[config.mk]
export PLATFORM = asap7
export DESIGN_NAME = mano_fetch_exec_sequencer
export DESIGN_NICKNAME = d
export VERILOG_FILES = /design/src/rtl/mano_fetch_exec_sequencer_pkg.sv /design/src/rtl/mano_fetch_exec_sequencer_mem_wait_timer.sv /design/src/rtl/mano_fetch_exec_sequencer.sv
export SDC_FILE = /design/constraint.sdc
export NUM_CORES = 1
export LEC_CHECK = 0
export BUFFER_PORTS_ARGS = -buffer_cell BUFx3_ASAP7_75t_R
export CORE_MARGIN = 1.5
export CORE_UTILIZATION = 38
export CORNER = WC
export DETAILED_ROUTE_END_ITERATION = 8
export GPL_TIMING_DRIVEN = 0
export PLACE_DENSITY = 0.67
export SETUP_SLACK_MARGIN = 50.0
export SYNTH_ARGS = -nofsm -noshare
export SYNTH_HDL_FRONTEND = slang
export SYNTH_HIERARCHICAL = 1
export SYNTH_MINIMUM_KEEP_SIZE = 0
export SYNTH_SLANG_ARGS = --single-unit
[constraint.sdc]
# times in ps, capacitances in fF
create_clock -name clk -period 680 [get_ports clk]
set_clock_uncertainty 20 [all_clocks]
set_input_delay 102 -clock clk [delete_from_list [all_inputs] [get_ports clk]]
set_output_delay 102 -clock clk [all_outputs]
set_load 5 [all_outputs]
[src/rtl/mano_fetch_exec_sequencer_pkg.sv]
// Shared types and constants for the accumulator-computer fetch/execute sequencer.
// Holds the FSM state encoding, opcode values and per-state decode helpers.
package mano_fetch_exec_sequencer_pkg;

  typedef enum logic [3:0] {
    IDLE,
    F_ADR,
    F_MEM,
    DEC,
    X_MOV,
    L_ADR,
    L_OPM,
    L_PTR,
    L_DATM,
    L_WB,
    PAUSE,
    HALTED
  } state_t;

  localparam logic [1:0] OP_NOP  = 2'b00;
  localparam logic [1:0] OP_LDA  = 2'b01;
  localparam logic [1:0] OP_MOVR = 2'b10;
  localparam logic [1:0] OP_HLT  = 2'b11;

  localparam int TIMEOUT_CYC_DEF = 15;

  // States that hold mem_req and wait on mem_ack independently of tick_en.
  function automatic logic is_mem_state(input state_t s);
    return (s == F_MEM) || (s == L_OPM) || (s == L_DATM);
  endfunction

  function automatic logic is_quiet_state(input state_t s);
    return (s == IDLE) || (s == PAUSE) || (s == HALTED);
  endfunction

  function automatic logic [2:0] t_step_of(input state_t s);
    logic [2:0] t;
    t = 3'd0;
    case (s)
      F_MEM:          t = 3'd1;
      DEC:            t = 3'd2;
      X_MOV, L_ADR:   t = 3'd3;
      L_OPM:          t = 3'd4;
      L_PTR:          t = 3'd5;
      L_DATM:         t = 3'd6;
      L_WB:           t = 3'd7;
      default:        t = 3'd0;
    endcase
    return t;
  endfunction

endpackage

[src/rtl/mano_fetch_exec_sequencer_mem_wait_timer.sv]
// Counts clocks spent waiting for mem_ack; expired flags the last clock before a timeout.
// One instance is shared by all memory-wait states since they are never adjacent.
module mano_mem_wait_timer #(
  parameter int TIMEOUT_CYC = 15,
  parameter int TMO_W       = 8
) (
  input  logic clk,
  input  logic rst,
  input  logic clear_i,
  input  logic count_en_i,
  input  logic ack_i,
  output logic expired_o
);

  localparam logic [TMO_W-1:0] LAST_CNT = TMO_W'(TIMEOUT_CYC - 1);

  logic [TMO_W-1:0] cnt_q;
  logic [TMO_W-1:0] cnt_d;

  always_comb begin
    cnt_d = cnt_q;
    if (clear_i) begin
      cnt_d = '0;
    end else if (count_en_i && !ack_i && (cnt_q != LAST_CNT)) begin
      cnt_d = cnt_q + 1'b1;
    end
  end

  always_ff @(posedge clk or posedge rst) begin
    if (rst) begin
      cnt_q <= '0;
    end else begin
      cnt_q <= cnt_d;
    end
  end

  // Asserted during the clock that would bring the wait to TIMEOUT_CYC clocks.
  assign expired_o = count_en_i && (cnt_q == LAST_CNT);

endmodule

[src/rtl/mano_fetch_exec_sequencer.sv]
// Single-clock fetch/decode/execute control FSM for the accumulator datapath.
// Emits one-clock load/increment strobes and handshakes reads with byte memory.
module mano_fetch_exec_sequencer
  import mano_fetch_exec_sequencer_pkg::*;
#(
  parameter int TIMEOUT_CYC = TIMEOUT_CYC_DEF,
  parameter int TMO_W       = 8
) (
  input  logic       clk,
  input  logic       rst,
  input  logic       tick_en,
  input  logic       run,
  input  logic       single_step,
  input  logic       step_req,
  input  logic [1:0] opcode,
  input  logic       mem_ack,
  output logic       mem_req,
  output logic       ld_mar_pc,
  output logic       ld_mar_mbr,
  output logic       inc_pc,
  output logic       ld_mbr,
  output logic       ld_ir,
  output logic       ld_a_mbr,
  output logic       ld_a_r,
  output logic [2:0] t_step,
  output logic       busy,
  output logic       instr_done,
  output logic       halted,
  output logic       bus_err
);

  state_t state_q;
  state_t state_d;
  state_t boundary_st;
  logic   bus_err_q;
  logic   bus_err_d;
  logic   in_mem_st;
  logic   tmo_expired;

  assign in_mem_st = is_mem_state(state_q);

  mano_mem_wait_timer #(
    .TIMEOUT_CYC (TIMEOUT_CYC),
    .TMO_W       (TMO_W)
  ) u_wait_timer (
    .clk        (clk),
    .rst        (rst),
    .clear_i    (!in_mem_st),
    .count_en_i (in_mem_st),
    .ack_i      (mem_ack),
    .expired_o  (tmo_expired)
  );

  // Where an instruction lands when it finishes; DONE is folded into this choice.
  always_comb begin
    boundary_st = F_ADR;
    if (!run) begin
      boundary_st = IDLE;
    end else if (single_step) begin
      boundary_st = PAUSE;
    end
  end

  always_comb begin
    state_d    = state_q;
    bus_err_d  = bus_err_q;
    mem_req    = 1'b0;
    ld_mar_pc  = 1'b0;
    ld_mar_mbr = 1'b0;
    inc_pc     = 1'b0;
    ld_mbr     = 1'b0;
    ld_ir      = 1'b0;
    ld_a_mbr   = 1'b0;
    ld_a_r     = 1'b0;
    instr_done = 1'b0;

    case (state_q)
      IDLE: begin
        if (tick_en && run) state_d = F_ADR;
      end
      F_ADR: begin
        if (tick_en) begin
          ld_mar_pc = 1'b1;
          state_d   = F_MEM;
        end
      end
      F_MEM: begin
        mem_req = 1'b1;
        if (mem_ack) begin
          ld_mbr  = 1'b1;
          inc_pc  = 1'b1;
          state_d = DEC;
        end else if (tmo_expired) begin
          bus_err_d = 1'b1;
          state_d   = HALTED;
        end
      end
      DEC: begin
        if (tick_en) begin
          ld_ir = 1'b1;
          case (opcode)
            OP_LDA:  state_d = L_ADR;
            OP_MOVR: state_d = X_MOV;
            OP_HLT: begin
              instr_done = 1'b1;
              state_d    = HALTED;
            end
            default: begin
              instr_done = 1'b1;
              state_d    = boundary_st;
            end
          endcase
        end
      end
      X_MOV: begin
        if (tick_en) begin
          ld_a_r     = 1'b1;
          instr_done = 1'b1;
          state_d    = boundary_st;
        end
      end
      L_ADR: begin
        if (tick_en) begin
          ld_mar_pc = 1'b1;
          state_d   = L_OPM;
        end
      end
      L_OPM: begin
        mem_req = 1'b1;
        if (mem_ack) begin
          ld_mbr  = 1'b1;
          inc_pc  = 1'b1;
          state_d = L_PTR;
        end else if (tmo_expired) begin
          bus_err_d = 1'b1;
          state_d   = HALTED;
        end
      end
      L_PTR: begin
        if (tick_en) begin
          ld_mar_mbr = 1'b1;
          state_d    = L_DATM;
        end
      end
      L_DATM: begin
        mem_req = 1'b1;
        if (mem_ack) begin
          ld_mbr  = 1'b1;
          state_d = L_WB;
        end else if (tmo_expired) begin
          bus_err_d = 1'b1;
          state_d   = HALTED;
        end
      end
      L_WB: begin
        if (tick_en) begin
          ld_a_mbr   = 1'b1;
          instr_done = 1'b1;
          state_d    = boundary_st;
        end
      end
      PAUSE: begin
        if (tick_en) begin
          if (!run) begin
            state_d = IDLE;
          end else if (step_req) begin
            state_d = F_ADR;
          end
        end
      end
      HALTED: begin
        state_d = HALTED;
      end
      default: begin
        state_d = IDLE;
      end
    endcase
  end

  always_ff @(posedge clk or posedge rst) begin
    if (rst) begin
      state_q   <= IDLE;
      bus_err_q <= 1'b0;
    end else begin
      state_q   <= state_d;
      bus_err_q <= bus_err_d;
    end
  end

  assign t_step  = t_step_of(state_q);
  assign busy    = !is_quiet_state(state_q);
  assign halted  = (state_q == HALTED);
  assign bus_err = bus_err_q;

endmodule

==> Word-level counts from Yosys, hierarchy flattened <==
Memories as Yosys holds them, arrays and structs flattened.
Cells that the tools add are included.
{ "totals": {"reg_bits": 13, "latch_bits": 0, "ram_bits": 0, "romBits": 48, "in_bits": 9, "out_inout_bits": 15, "wordCells": 81, "n_memories": 1} }
{ "memory_table": {"columns": ["name", "words", "width", "rd", "rd_ports_with_merged_regs", "write_ports", "line_no", "text"], "rows": [
  ["(name not given)", 16, 3, 1, 0, 0, "mano_fetch_exec_sequencer_pkg.sv:39", "case (s)"]
]} }
{ "classes": {"add_sub_neg": 1, "mul": 0, "div_mod_pow": 0, "n_lt_le_gt_ge": 0, "eq_ne": 25, "shift": 0, "muxes": 32, "bitwise": 1, "reduce_logical": 18} }
{ "op_table": {"columns": ["cell", "count"], "rows": [
  ["4-bit two-way mux", 15],
  ["4-bit one-hot mux with 11 select lines", 1],
  ["4-bit by 3-bit == test with 1-bit output (second input constant)", 4],
  ["4-bit == test (second input constant)", 4],
  ["8-bit two-way mux", 2],
  ["1-bit two-way mux", 12],
  ["2-bit inequality test (second input constant)", 6],
  ["4-bit one-hot mux with 3 select lines", 1],
  ["8-bit by 1-bit adder with 8-bit output (second input constant)", 1],
  ["4-bit by 2-bit == test with 1-bit output (second input constant)", 2],
  ["8-bit by 4-bit == test with 1-bit output (second input constant)", 1],
  ["8-bit by 4-bit inequality test with 1-bit output (second input constant)", 1],
  ["8-bit AND reduction", 1],
  ["2-bit OR reduction", 4],
  ["2-bit == test (second input constant)", 2],
  ["4-bit by 1-bit == test with 1-bit output (second input constant)", 1],
  ["1-bit logical AND", 4],
  ["4-bit logical NOT", 1],
  ["1-bit logical OR", 4],
  ["2-bit by 1-bit inequality test with 1-bit output (second input constant)", 2],
  ["3-bit inequality test (second input constant)", 1],
  ["3-bit AND reduction", 1],
  ["3-bit OR reduction", 1],
  ["2-bit by 1-bit == test with 1-bit output (second input constant)", 1],
  ["other kinds (3)", 4]
]} }

==> Logic depth before layout (Yosys ltp) <==
Gate-level depths: netlist of the first run.
{ "logic_depth": {"ltp_word": 7, "depth_mapped": 10, "depth_no_buf": 10} }

==> Cells and area by module <==
The synthesis of the first run kept the hierarchy.
{ "modules_own_cells": {"columns": ["module", "n_inst", "cells_per_inst", "area_per_inst_um2", "seq_area_each_um2"], "rows": [
  ["mano_fetch_exec_sequencer", 1, 90, 10.206, 1.895],
  ["mano_mem_wait_timer", 1, 44, 6.415, 3.033]
]} }

==> Worst setup path after synthesis of the first run <==
OpenSTA, ideal clock, no wires.
{ "synth_timing": {"path_type": "register -> register", "from": "reg state_q[3]", "to": "reg u_wait_timer.cnt_q[6]", "setup_ps": 33.5, "arrival_time_ps": 490.5, "required_ps": 626.5, "setup_slack_ps": 136.0, "path_stages_with_launch": 10, "n_path_buf": 0, "period_less_slack_ps": 544.0, "cell_sequence": "DFFASRHQNx1 INVx3 AND2x4 AND3x1 AOI21x1 INVx3 INVx1 OR5x1 XOR2x2 AND2x4"} }
{ "synth_between": {"elab_chain_len": 6, "elab_cells_between_ends": 9, "classes_between": "eq/ne (4); mux (1); reduce/logical (4)"} }
{ "synth_rtl": {"columns": ["element", "line_no", "text"], "rows": [
  ["from (decl)", "mano_fetch_exec_sequencer.sv:32", "state_t state_q;"],
  ["from (signal assigned)", "mano_fetch_exec_sequencer.sv:185", "state_q <= state_d;"],
  ["4-bit by 2-bit == test with 1-bit output or 4-bit by 3-bit == test with 1-bit output (tied branches)", "mano_fetch_exec_sequencer_pkg.sv:29", "return (s == F_MEM) || (s == L_OPM) || (s == L_DATM);"],
  ["1-bit logical OR", "mano_fetch_exec_sequencer_pkg.sv:29", null],
  ["1-bit logical OR (*)", "mano_fetch_exec_sequencer_pkg.sv:29", null],
  ["1-bit logical AND (2 in a row)", "mano_fetch_exec_sequencer_mem_wait_timer.sv:24", "end else if (count_en_i && !ack_i && (cnt_q != LAST_CNT)) begin"],
  ["2-bit by 1-bit inequality test with 1-bit output (no source line)", null, null],
  ["to (signal assigned)", "mano_fetch_exec_sequencer_mem_wait_timer.sv:33", "cnt_q <= cnt_d;"],
  ["to (decl)", "mano_fetch_exec_sequencer_mem_wait_timer.sv:17", "logic [TMO_W-1:0] cnt_q;"]
]} }
Every way passes the cells marked *; elsewhere a longest branch is shown, timed or not.
A chain may end at the register's enable or synchronous reset.

==> Worst setup path in the final report of the first run <==
{ "layout_timing": {"from": "reg state_q[3]", "to": "reg u_wait_timer.cnt_q[4]"} }
The elaborated chain is that of the path after synthesis.

==> results of run 1 <==
state kept, by name (all words and copies together) (netlist names):
name / count
u_wait_timer/cnt_q: 8
state_q: 4
bus_err: 1
final timing paths:
path	end	start	slack, ps
worst max-delay path	u_wait_timer/cnt_q[4]$_DFFE_PP0P_	state_q[3]$_DFFE_PP0P_	104
worst min-delay path	bus_err$_DFFE_PP0P_	rst	24
worst max register to register	u_wait_timer/cnt_q[4]$_DFFE_PP0P_	state_q[3]$_DFFE_PP0P_	104
worst min register to register	bus_err$_DFFE_PP0P_	bus_err$_DFFE_PP0P_	77
max in group asynchronous	u_wait_timer/cnt_q[6]$_DFFE_PP0P_	rst	568
min in group clk	bus_err$_DFFE_PP0P_	bus_err$_DFFE_PP0P_	77
Yosys cell counts, types with 2 or more instances:
library cell	count
TIEHIx1	2
OA21x2	7
INVx3	3
OR2x2	3
OA211x2	3
AOI21x1	3
DFFASRHQNx1	13
INVx1	14
AO32x1	5
AND3x1	14
OAI21x1	4
XOR2x2	2
NOR2x1	3
AND2x4	2
AO221x1	2
BUFx3	3
AND4x1	4
NAND2x1	5
AO21x1	7
OR3x1	4
OR5x1	3
AND2x2	12
OR4x1	2
BUFx6f	2
cell type report:
class | count | area share [%]
Clock buffer | 4 | 2.019
Timing Repair Buffer | 23 | 9.610
Inverter | 17 | 3.969
Tap cell | 48 | 6.685
Sequential cell | 13 | 23.54
Tie cell | 13 | 2.716
Multi-Input combinational cell | 96 | 48.47
Buffer | 6 | 2.994
report_power, final:
group	total (mW)	internal (mW)	switching [mW]
clock	0.0142	0.00833	0.00584
sequential	0.0231	0.0173	0.00582
combinational	0.113	0.0515	0.0613
total	0.150	0.0771	0.0729
through the flow:
| step | power [mW] | instance area [um2] | worst slack, ps |
|---|---|---|---|
| 6_report | 0.1503 | 20.94 | 103.9 |
| 5_1_grt | 0.1558 | 20.94 | 88.26 |
| 4_1_cts | 0.1506 | 20.94 | 105.8 |
| 3_5_place_dp | 0.1362 | 20.51 | 117.4 |
| 3_3_place_gp | 0.1356 | 20.51 | 120.3 |
| 2_1_floorplan | 0.1123 | 17.10 | 136.0 |
cells by family after synthesis:
group,Yosys count,share of synthesized area (%)
other cells,2,0.5263
simple gates,57,32.72
flops,13,29.65
buf+inv,23,8.772
xor+xnor,3,2.982
compound gates,36,25.35
routing by layer:
metal	vias up	GRT usage (%)	share of wire [%]
M3	91	10.82	53
M6	0	0	0
M4	16	1.542	8.3
M1	542	-	-
M5	0	0.8004	3.1
M7	-	0	0
M2	755	10.40	35
==> summary.txt, run 1 <==
Global routing
  – GRT Overall Usage: 4.921%
  – Vias in the first global route: 1351
  – Largest net degree at the start of global routing: 11
  – Global-route wire length before repair: 596 um
  – Grt total ovfl: 0

Floorplanning
  – Width of the chip: 9.613 um
  – FP Rows: 24
  – Starting density of the core: 38.93%
  – Core ar.: 42.69 um2
  – # IOs: 24
  – Total die area: 92.41 um2
  – Die height: 9.613 um

Timing
  – RSZ-0062 raised after global routing: no
  – Setup TNS Final: 0 ps
  – WHS: 24.05 ps
  – Slew headroom: 64.69%
  – Fin crit share: 84.71%
  – Final hold vios: 0
  – Final setup fails: 0
  – Max Fclk: 1736 MHz
  – Slew Limit Fails: 0
  – Final Critical Period: 576.1 ps
  – Actual slew at the worst max-slew pin: 113.0 ps

Clock network
  – Post-CTS Resized: 0
  – CTS tree: built
  – Post-CTS setup buffer count: 0
  – Num CTS Buffers: 3
  – Clock Sink Count: 13
  – Bufs on Longest Clock Path: 2
  – CTS Hold Bufs: 0
  – H-tree depth: 1
  – Clock Root Buffer: BUFx2
  – Clock slew at reported path FFs: 40 ps
  – Worst-skew pair later-pin latency: 62 ps

Placement
  – Dpl cells: 216
  – Routability congestion estimate: 0.4936
  – Port Buffer Count: 23
  – Final HPWL DP: 294.6 um

Critical path
  – WP data required: 692 ps
  – CP top delay family: simple AND/OR/NAND/NOR gates
  – Stages on the worst setup path: 10
  – Worst Path Buf+Inv: 4
  – Startpoint types: register
  – Cell mode on critical path: INVx3
  – Critical path's slowest cell: DFFASRHQNx1
  – Critical path type: reg2reg
  – Worst stage delay on the critical path: 132 ps
  – Worst path cell trace: INVx3, AND2x4, AND3x1, AOI21x1, INVx3, INVx1, OR5x1, NAND2x1, OA211x2, BUFx3
  – Reg2reg path depth: 10
  – Critical path capture point type: register
  – Worst-path fanout max: 8
  – WP data arrival: 588 ps

Synth
  – Post-synth cell types: 36
  – Main synth FF type: DFFASRHQNx1
  – Sequential area share after synthesis: 29.65%
  – Synth top area cells: DFFASRHQNx1, AND3x1, AND2x2, OA21x2, AO21x1
  – Synth warn: 33
  – Number of synthesized register bits: 13
  – Mapped Area: 16.62 um2
  – Post-synthesis cell count: 134
  – Largest area contributor in the netlist: DFFASRHQNx1
  – Average size of a mapped cell: 0.1240 um2
  – Share of the synthesized area in the top cell type: 29.65%
  – Asr flop ratio synth: 100.0%

Pwr
  – Maximum vdd drop: 1512 uV
  – Pleak: 246.2 nW
  – Pwr Density: 7177 nW/um2

Final layout
  – Sequential cell area: 4.928 um2
  – Post-layout nets: 182
  – Fillers: 236
  – Most common cell after layout, fill and taps aside: BUFx3
  – Multi-input logic area: 10.15 um2
  – Commonest cells after routing, fill and taps aside: BUFx3, INVx1, AND3x1
  – Post-layout util: 49.04%
  – # diodes: 0
  – Layout cell share with drive strength beyond 1: 41.86%
  – Finished Layout Cells: 220
  – Area grow syn2layout: 25.97%

Drt
  – WL M4: 30 um
  – Avg WL per Cell: 1.636 um
  – DRT antenna net count: 0
  – Via count: 1404
  – Wire length on M3: 191 um
  – WL M2: 127 um
  – DRT Wirelength: 360 um
  – Starting DRC count in detailed routing: 20
  – DRC Markers: 0
  – Vias per cell: 6.382
  – DR pass1 iterations: 3

Run status
  – Status: complete, no violations

Worst hold path
  – HP Class: in2async

Run
  – Max Cap Viol: 0
(Power assumes the default switching activity.)
==> inputs of run 2 (changes only) <==
PLACE_DENSITY = 0.69   (was 0.67)
clock period = 470 ps   (was 680 ps; I/O delays follow)
==> run 2 against run 1 <==
Compared with the run above: the run now ends with setup timing unresolved; maximum frequency rose by 18%; clock-buffer cell count did not move; global-route usage rose by 0.65 points; core utilization rose by 9.3 points; largest power group unchanged; highest routed layer unchanged.
==> summary.txt, run 2 (synthesized netlist as in run 1, its figures left out) <==
Critical path
  – Critical path capture point type: register
  – Critical path type: reg2reg
  – Reg2reg end: state_q[3]$_DFFE_PP0P_
  – WP data arrival: 534 ps (-54 ps)
  – Worst-path fanout max: 5 (-3)
  – Reg2reg path depth: 9 (-1)
  – FF-to-FF setup slack: -19 ps (-123 ps)
  – Worst setup endpoint: state_q[3]$_DFFE_PP0P_
  – WP data required: 515 ps (-177 ps)
  – FF-to-FF Start: state_q[0]$_DFFE_PP0P_
  – Setup crit start: state_q[0]$_DFFE_PP0P_
  – Startpoint types: register

Final layout
  – Fillers: 233 (-1.3%)
  – Largest Register: u_wait_timer/cnt_q
  – Commonest cells after routing, fill and taps aside: BUFx3, BUFx2, BUFx6f
  – Layout cell share with drive strength beyond 1: 53.17% (+11 points)
  – Multi-input logic area: 10.73 um2 (+5.7%)
  – Area grow syn2layout: 49.74%
  – Post-layout nets: 215 (+18%)
  – Finished Layout Cells: 253 (+15%)
  – Most common cell after layout, fill and taps aside: BUFx3
  – Sequential cell area: 4.928 um2 (unchanged)
  – Max FFs per register: 8 (unchanged)
  – # diodes: 0 (unchanged)

Timing
  – Final setup fails: 12 (+12)
  – Slew Limit Fails: 0 (unchanged)
  – Setup slack after layout: -18.69 ps (-122.6 ps)
  – Actual slew at the worst max-slew pin: 109.5 ps (-3.538 ps)
  – Slew headroom: 65.79% (+1.1 points)
  – RSZ-0062 raised after global routing: yes
  – Fin crit share: 104.0% (+19 points)
  – Max Fclk: 2046 MHz (+18%)
  – Final hold vios: 0 (unchanged)
  – Setup TNS Final: -122.8 ps (-122.8 ps)
  – Final Critical Period: 488.7 ps (-87.37 ps)
  – WHS: 17.56 ps (-6.491 ps)

Global routing
  – Vias in the first global route: 1473 (+9.0%)
  – GR M4 Demand/Resource: 2.086% (+0.54 points)
  – Largest net degree at the start of global routing: 11 (unchanged)
  – Grt total ovfl: 0 (unchanged)
  – Busiest grt layer: M3
  – GRT Overall Usage: 5.572% (+0.65 points)
  – M2 Use GR: 10.65% (+0.25 points)
  – M3 global-route usage: 12.00% (+1.2 points)
  – Global-route wire length before repair: 653 um (+9.6%)

Drt
  – Vias per cell: 6.352 (-0.47%)
  – DRT Wirelength: 428 um (+19%)
  – Starting DRC count in detailed routing: 25 (+25%)
  – Avg WL per Cell: 1.692 um (+3.4%)
  – DRC Markers: 0 (unchanged)
  – Via count: 1607 (+14%)
  – DRT antenna net count: 0 (unchanged)
  – DR pass1 iterations: 3 (unchanged)

Clock network
  – Clock Root Buffer: BUFx2
  – CTS tree: built
  – Bufs on Longest Clock Path: 2 (unchanged)
  – Clock Sink Count: 13 (unchanged)
  – Num CTS Buffers: 3 (unchanged)
  – Clock slew at reported path FFs: 41 ps (about the same)
  – Worst-skew pair later-pin latency: 64 ps (+2 ps)
  – H-tree depth: 1 (unchanged)

Placement
  – Dpl cells: 216 (unchanged)
  – Final HPWL DP: 294.9 um (+0.10%)
  – Port Buffer Count: 23 (unchanged)
  – Routability congestion estimate: 0.5084 (+3.0%)

Floorplanning
  – Total die area: 92.41 um2 (unchanged)
  – # IOs: 24 (unchanged)
  – Core ar.: 42.69 um2 (unchanged)
  – FP Rows: 24 (unchanged)
  – Starting density of the core: 38.93% (unchanged)
  – Width of the chip: 9.613 um (unchanged)
  – Die height: 9.613 um (unchanged)

Pwr
  – Maximum vdd drop: 2389 uV (+58%)
  – Pwr Density: 11110 nW/um2 (+55%)
  – Pleak: 337.4 nW (+37%)

Run
  – Max Cap Viol: 0 (unchanged)

Run status
  – Failing checks: setup timing
  – Status: finished with violations

Worst hold path
  – HP Class: in2async
-- run 2: changes by cell type in the layout (fill, tap and decap cells not counted), sizes merged --
cell and delta:
BUF +33
-- run 2: final cells by class --
class                   instances  share of cell area, %
plain buffers                   6                  2.578
clock buffers                   4                  1.699
inverters                      17                  3.515
multi-input cells              96                  43.12
flip-flops and latches         13                  19.80
well taps                      48                  5.624
tie cells                      13                  2.285
repair buffers                 56                  21.38
-- run 2: worst min-delay path by stage --
stage | startpoint | endpoint | slack, ps | cells past startpoint
after floorplan | rst | bus_err$_DFFE_PP0P_ | 38 | 1
after global placement | rst | bus_err$_DFFE_PP0P_ | 67 | 2
after detailed placement | rst | bus_err$_DFFE_PP0P_ | 70 | 2
after CTS | rst | state_q[3]$_DFFE_PP0P_ | 17 | 3
after global routing | rst | state_q[0]$_DFFE_PP0P_ | 16 | 3
final | rst | state_q[0]$_DFFE_PP0P_ | 18 | 3
-- run 2: per-stage QoR --
| stage | worst slack, ps | total power, mW | utilization, % | instance area [um2] |
|---|---|---|---|---|
| finish | -18.69 | 0.2765 | 58.30 | 24.89 |
| global route | -29.73 | 0.2852 | 58.30 | 24.89 |
| CTS | -20.65 | 0.2587 | 55.57 | 23.72 |
| detailed placement | -75.53 | 0.1993 | 48.57 | 20.73 |
| global placement | -71.88 | 0.1989 | 48.57 | 20.73 |
| floorplan | -58.41 | 0.1650 | - | 17.32 |
-- run 2: critical path, cell delays in order, from the launching register on --
cell         delay [ps]
DFFASRHQNx1         118
BUFx6f               41
AND3x4               39
AOI21x1              28
INVx3                24
AND2x4               34
AO21x1               29
OA211x2              51
OR5x1                72
OA21x2               30
-- run 2: timing repair --
item / in CTS / in global routing
hold buffers: 1 / 0
endpoints found under the setup margin: 26 / 25
pin swaps: 14 / 15
setup buffers: 21 / 10
resized for setup: 29 / 11
cloned: 1 / 0
endpoints found under the hold margin: 5 / 0
-- run 2: power breakdown --
| group | switching, mW | internal [mW] | leakage (nW) |
|---|---|---|---|
| Combinational | 0.109 | 0.116 | 305 |
| Sequential | 0.00461 | 0.0250 | 25.5 |
| Clock | 0.00884 | 0.0121 | 7.07 |
-- run 2: layer usage --
layer / share of wire, % / up-vias / wire length [um]
M7: 0 / - / 0
M6: 0 / 0 / 0
M5: 4.9 / 0 / 21
M4: 8.4 / 26 / 36
M3: 53 / 112 / 228
M2: 33 / 860 / 142
M1: - / 609 / -
==> inputs of run 3 (changes only) <==
CORE_MARGIN = 1   (was 1.5)
PLACE_DENSITY = not set   (was 0.69)
SYNTH_HIERARCHICAL = not set   (was 1)
SYNTH_MINIMUM_KEEP_SIZE = not set   (was 0)
==> run 3 against run 2 <==
Compared with the run above: the run still ends with setup timing unresolved; sequential share of layout area is 0.46 points lower; power is 10% higher; register-to-register slack better by 14 ps; critical path type is now reg2out; maximum frequency is 0.63% higher; die area is 20% lower; final cell count is 3.2% higher; wire length is 5.6% lower; setup slack better by 3.0 ps; largest power group unchanged; synthesized cell count is 3.0% higher; cell area is 2.4% higher.
==> summary.txt, run 3 <==
Run status
  – Status: finished with violations
  – Failing checks: setup timing

Floorplanning
  – Core ar.: 42.34 um2 (-0.82%)
  – Die height: 8.602 um (-11%)
  – Total die area: 73.99 um2 (-20%)
  – Width of the chip: 8.602 um (-11%)
  – # IOs: 24 (unchanged)
  – Starting density of the core: 39.12% (+0.18 points)
  – FP Rows: 24 (unchanged)

Timing
  – Slew Limit Fails: 0 (unchanged)
  – Setup slack after layout: -15.64 ps (+3.043 ps)
  – RSZ-0062 raised after global routing: yes
  – Final Critical Period: 485.6 ps (-3.043 ps)
  – Max Fclk: 2059 MHz (+0.63%)
  – Setup TNS Final: -49.91 ps (+72.86 ps)
  – Actual slew at the worst max-slew pin: 169.6 ps (+60.10 ps)
  – Fin crit share: 103.3% (-0.65 points)
  – Slew headroom: 47.01% (-19 points)
  – Final setup fails: 5 (-7)
  – Final hold vios: 0 (unchanged)

Synth
  – Compound-Gate Fraction of Synth Area: 21.04% (-4.3 points)
  – Largest area contributor in the netlist: DFFASRHQNx1
  – Share of the synthesized area in the top cell type: 29.75% (+0.10 points)
  – Number of synthesized register bits: 13 (unchanged)
  – Adder-Cell Fraction of Synth Area: 0% (unchanged)
  – Commonest cells post-synth: AO21x1, AND3x1, DFFASRHQNx1, OR3x1
  – Synth warn: 1 (-97%)
  – Most frequent cell after synthesis: AO21x1
  – Asr flop ratio synth: 100.0% (unchanged)
  – Sequential area share after synthesis: 29.75% (+0.10 points)
  – Post-synthesis cell count: 138 (+3.0%)
  – Largest family of logic cells by synthesized area: simple AND/OR/NAND/NOR gates
  – Simple-gate area share of the yosys netlist: 37.32% (+4.6 points)
  – Post-synth cell types: 29 (-19%)
  – Main synth FF type: DFFASRHQNx1
  – Mapped Area: 16.56 um2 (-0.35%)
  – Average size of a mapped cell: 0.1200 um2 (-3.2%)
  – Synth top area cells: DFFASRHQNx1, AO21x1, AND3x1, OR3x1, AND2x2
  – XOR/XNOR Fraction of Synth Area: 2.025% (-0.96 points)

Critical path
  – Worst stage delay on the critical path: 118 ps (about the same)
  – Worst setup endpoint: instr_done
  – Cell mode on critical path: BUFx6f
  – WP data required: 380 ps (-135 ps)
  – Worst-path fanout max: 5 (unchanged)
  – Worst path cell trace: INVx2, BUFx6f, AND2x2, AO21x1, AND3x1, OA21x2, BUFx6f
  – WP data arrival: 395 ps (-138 ps)
  – Critical path capture point type: primary output
  – Startpoint types: register
  – Setup crit start: state_q[1]$_DFFE_PP0P_
  – FF-to-FF setup slack: -5 ps (+14 ps)
  – Critical path's slowest cell: DFFASRHQNx1
  – FF-to-FF Start: state_q[3]$_DFFE_PP0P_
  – Stages on the worst setup path: 7 (-2)
  – Worst Path Buf+Inv: 3 (+1)
  – CP top delay family: flip-flops
  – Critical path type: reg2out
  – Reg2reg path depth: 8 (-1)
  – Reg2reg end: state_q[1]$_DFFE_PP0P_

Placement
  – Cell Area, Placed: 20.69 um2 (-0.21%)
  – Port Buffer Count: 23 (unchanged)
  – Final HPWL DP: 263.9 um (-11%)
  – Routability congestion estimate: 0.5022 (-1.2%)

Clock network
  – CTS tree: built
  – Clock Sink Count: 13 (unchanged)
  – Bufs on Longest Clock Path: 2 (unchanged)
  – Worst-skew pair later-pin latency: 61 ps (-3 ps)
  – Clock slew at reported path FFs: 36 ps (-6 ps)
  – H-tree depth: 1 (unchanged)
  – CTS Hold Bufs: 0 (-1)
  – Num CTS Buffers: 3 (unchanged)
  – Clock Root Buffer: BUFx2

Pwr
  – Register share of total power: 9.9% (-0.8 points)
  – Power Total: 0.3052 mW (+10%)
  – Net switching power: 0.1251 mW (+1.8%)
  – Pleak: 358.7 nW (+6.3%)
  – Maximum vdd drop: 2503 uV (+4.8%)
  – Pwr Density: 11970 nW/um2 (+7.8%)
  – Clock network fraction of design power: 4.8% (-2.8 points)
  – Pint: 0.1797 mW (+17%)
  – Comb power frac: 85.2% (+3.5 points)
  – Net Sw Frac: 40.99% (-3.4 points)

Drt
  – Wire length on M3: 196 um (-14%)
  – WL M4: 38 um (+5.6%)
  – Via count: 1587 (-1.2%)
  – DRT antenna net count: 0 (unchanged)
  – Vias per cell: 6.080 (-4.3%)
  – DRT Wirelength: 404 um (-5.6%)
  – Avg WL per Cell: 1.548 um (-8.5%)
  – WL M2: 154 um (+8.5%)
  – DRC Markers: 0 (unchanged)
  – DR pass1 iterations: 2 (-1)
  – Starting DRC count in detailed routing: 28 (+12%)

Worst hold path
  – HP Class: in2async

Global routing
  – M2 Use GR: 15.28% (+4.6 points)
  – Largest net degree at the start of global routing: 14 (+3)
  – Vias in the first global route: 1442 (-2.1%)
  – Global-route wire length before repair: 649 um (-0.61%)
  – Grt total ovfl: 0 (unchanged)
  – GRT Overall Usage: 6.680% (+1.1 points)
  – GR M4 Demand/Resource: 3.072% (+0.99 points)
  – Busiest grt layer: M2
  – M3 global-route usage: 12.45% (+0.44 points)

Final layout
  – Area grow syn2layout: 53.87%
  – Max FFs per register: 8 (unchanged)
  – Most common cell after layout, fill and taps aside: BUFx2
  – Layout cell share with drive strength beyond 1: 53.52% (+0.35 points)
  – Largest Register: u_wait_timer.cnt_q
  – Commonest cells after routing, fill and taps aside: BUFx2, BUFx3, BUFx6f
  – Post-layout nets: 223 (+3.7%)
  – Post-Layout Inst Area: 25.49 um2 (+2.4%)
  – # diodes: 0 (unchanged)

Run
  – Max Cap Viol: 0 (unchanged)
## run 3: cell types whose count changed after synthesis, sizes merged, moves of 2 or more
cell	before	now
AO21	7	19
INV	17	10
OR3	4	10
AND2	14	9
AO32	5	0
BUF	6	11
AOI21	3	0
NAND2	5	8
OR4	2	5
OR5	3	0
AND3	15	17
OAI21	4	2
OR2	4	6
## run 3: cell type report
| cell class | count | area [um2] |
|---|---|---|
| Buffer | 11 | 1.341 |
| Clock buffer | 4 | 0.2916 |
| Fill cell | 245 | 16.85 |
| Inverter | 10 | 0.5249 |
| Multi-Input combinational cell | 103 | 10.48 |
| Sequential cell | 13 | 4.928 |
| Tap cell | 48 | 1.400 |
| Tie cell | 13 | 0.5686 |
| Timing Repair Buffer | 59 | 5.949 |
## run 3: worst register-to-register path, delay by kind of cell (launching register included)
family	cells	stage delay [ps]
buffers and inverters	3	109
AOI/OAI and AO/OA	4	185
and+or+nand+nor	1	45
DFF	1	117
## run 3: power groups by stage
stage	Clock [mW]	Sequential (mW)	Combinational (mW)
floorplan	0	0.0310	0.151
global placement	0	0.0317	0.182
detailed placement	0	0.0318	0.183
CTS	0.0149	0.0303	0.226
global route	0.0159	0.0307	0.269
finish	0.0148	0.0304	0.260
## run 3: routing by layer
layer	up-vias	part of all wire [%]
M6	0	0
M2	851	38
M4	20	9.4
M7	-	0
M5	0	3.2
M1	621	-
M3	95	49
## run 3: logic make-up after synthesis
kind of cell,after synthesis
AO/OA/AOI/OAI,34
XOR/XNOR,2
AND/OR/NAND/NOR,67
flip-flops,13
other,1
buffers and inverters,21
## run 3: what timing repair did
| action | CTS | global route |
|---|---|---|
| setup buffers | 22 | 14 |
| pin swaps | 10 | 2 |
| endpoints found under the setup margin | 17 | 23 |
| resized for setup | 34 | 19 |
## run 3: worst min-delay path by stage
| stage | startpoint | to | slack (ps) | depth (start not counted) |
|---|---|---|---|---|
| after floorplan | rst | bus_err$_DFFE_PP0P_ | 64 | 1 |
| after global placement | bus_err$_DFFE_PP0P_ | bus_err$_DFFE_PP0P_ | 80 | 2 |
| after detailed placement | bus_err$_DFFE_PP0P_ | bus_err$_DFFE_PP0P_ | 79 | 2 |
| after CTS | rst | u_wait_timer.cnt_q[2]$_DFFE_PP0P_ | 24 | 2 |
| after global routing | rst | state_q[2]$_DFFE_PP0P_ | 22 | 2 |
| final | rst | u_wait_timer.cnt_q[2]$_DFFE_PP0P_ | 23 | 2 |
## run 3: stage by stage
| stage | util, % | hold slack [ps] | worst slack [ps] | instances |
|---|---|---|---|---|
| global route | 60.19 | 22.47 | -29.45 | 261 |
| floorplan | - | 64.16 | 42.48 | 150 |
| CTS | 56.03 | 24.10 | -27.04 | 247 |
| global placement | 48.86 | 79.55 | 8.068 | 221 |
| detailed placement | 48.86 | 79.41 | 5.835 | 221 |
| finish | 60.19 | 22.72 | -15.64 | 261 |
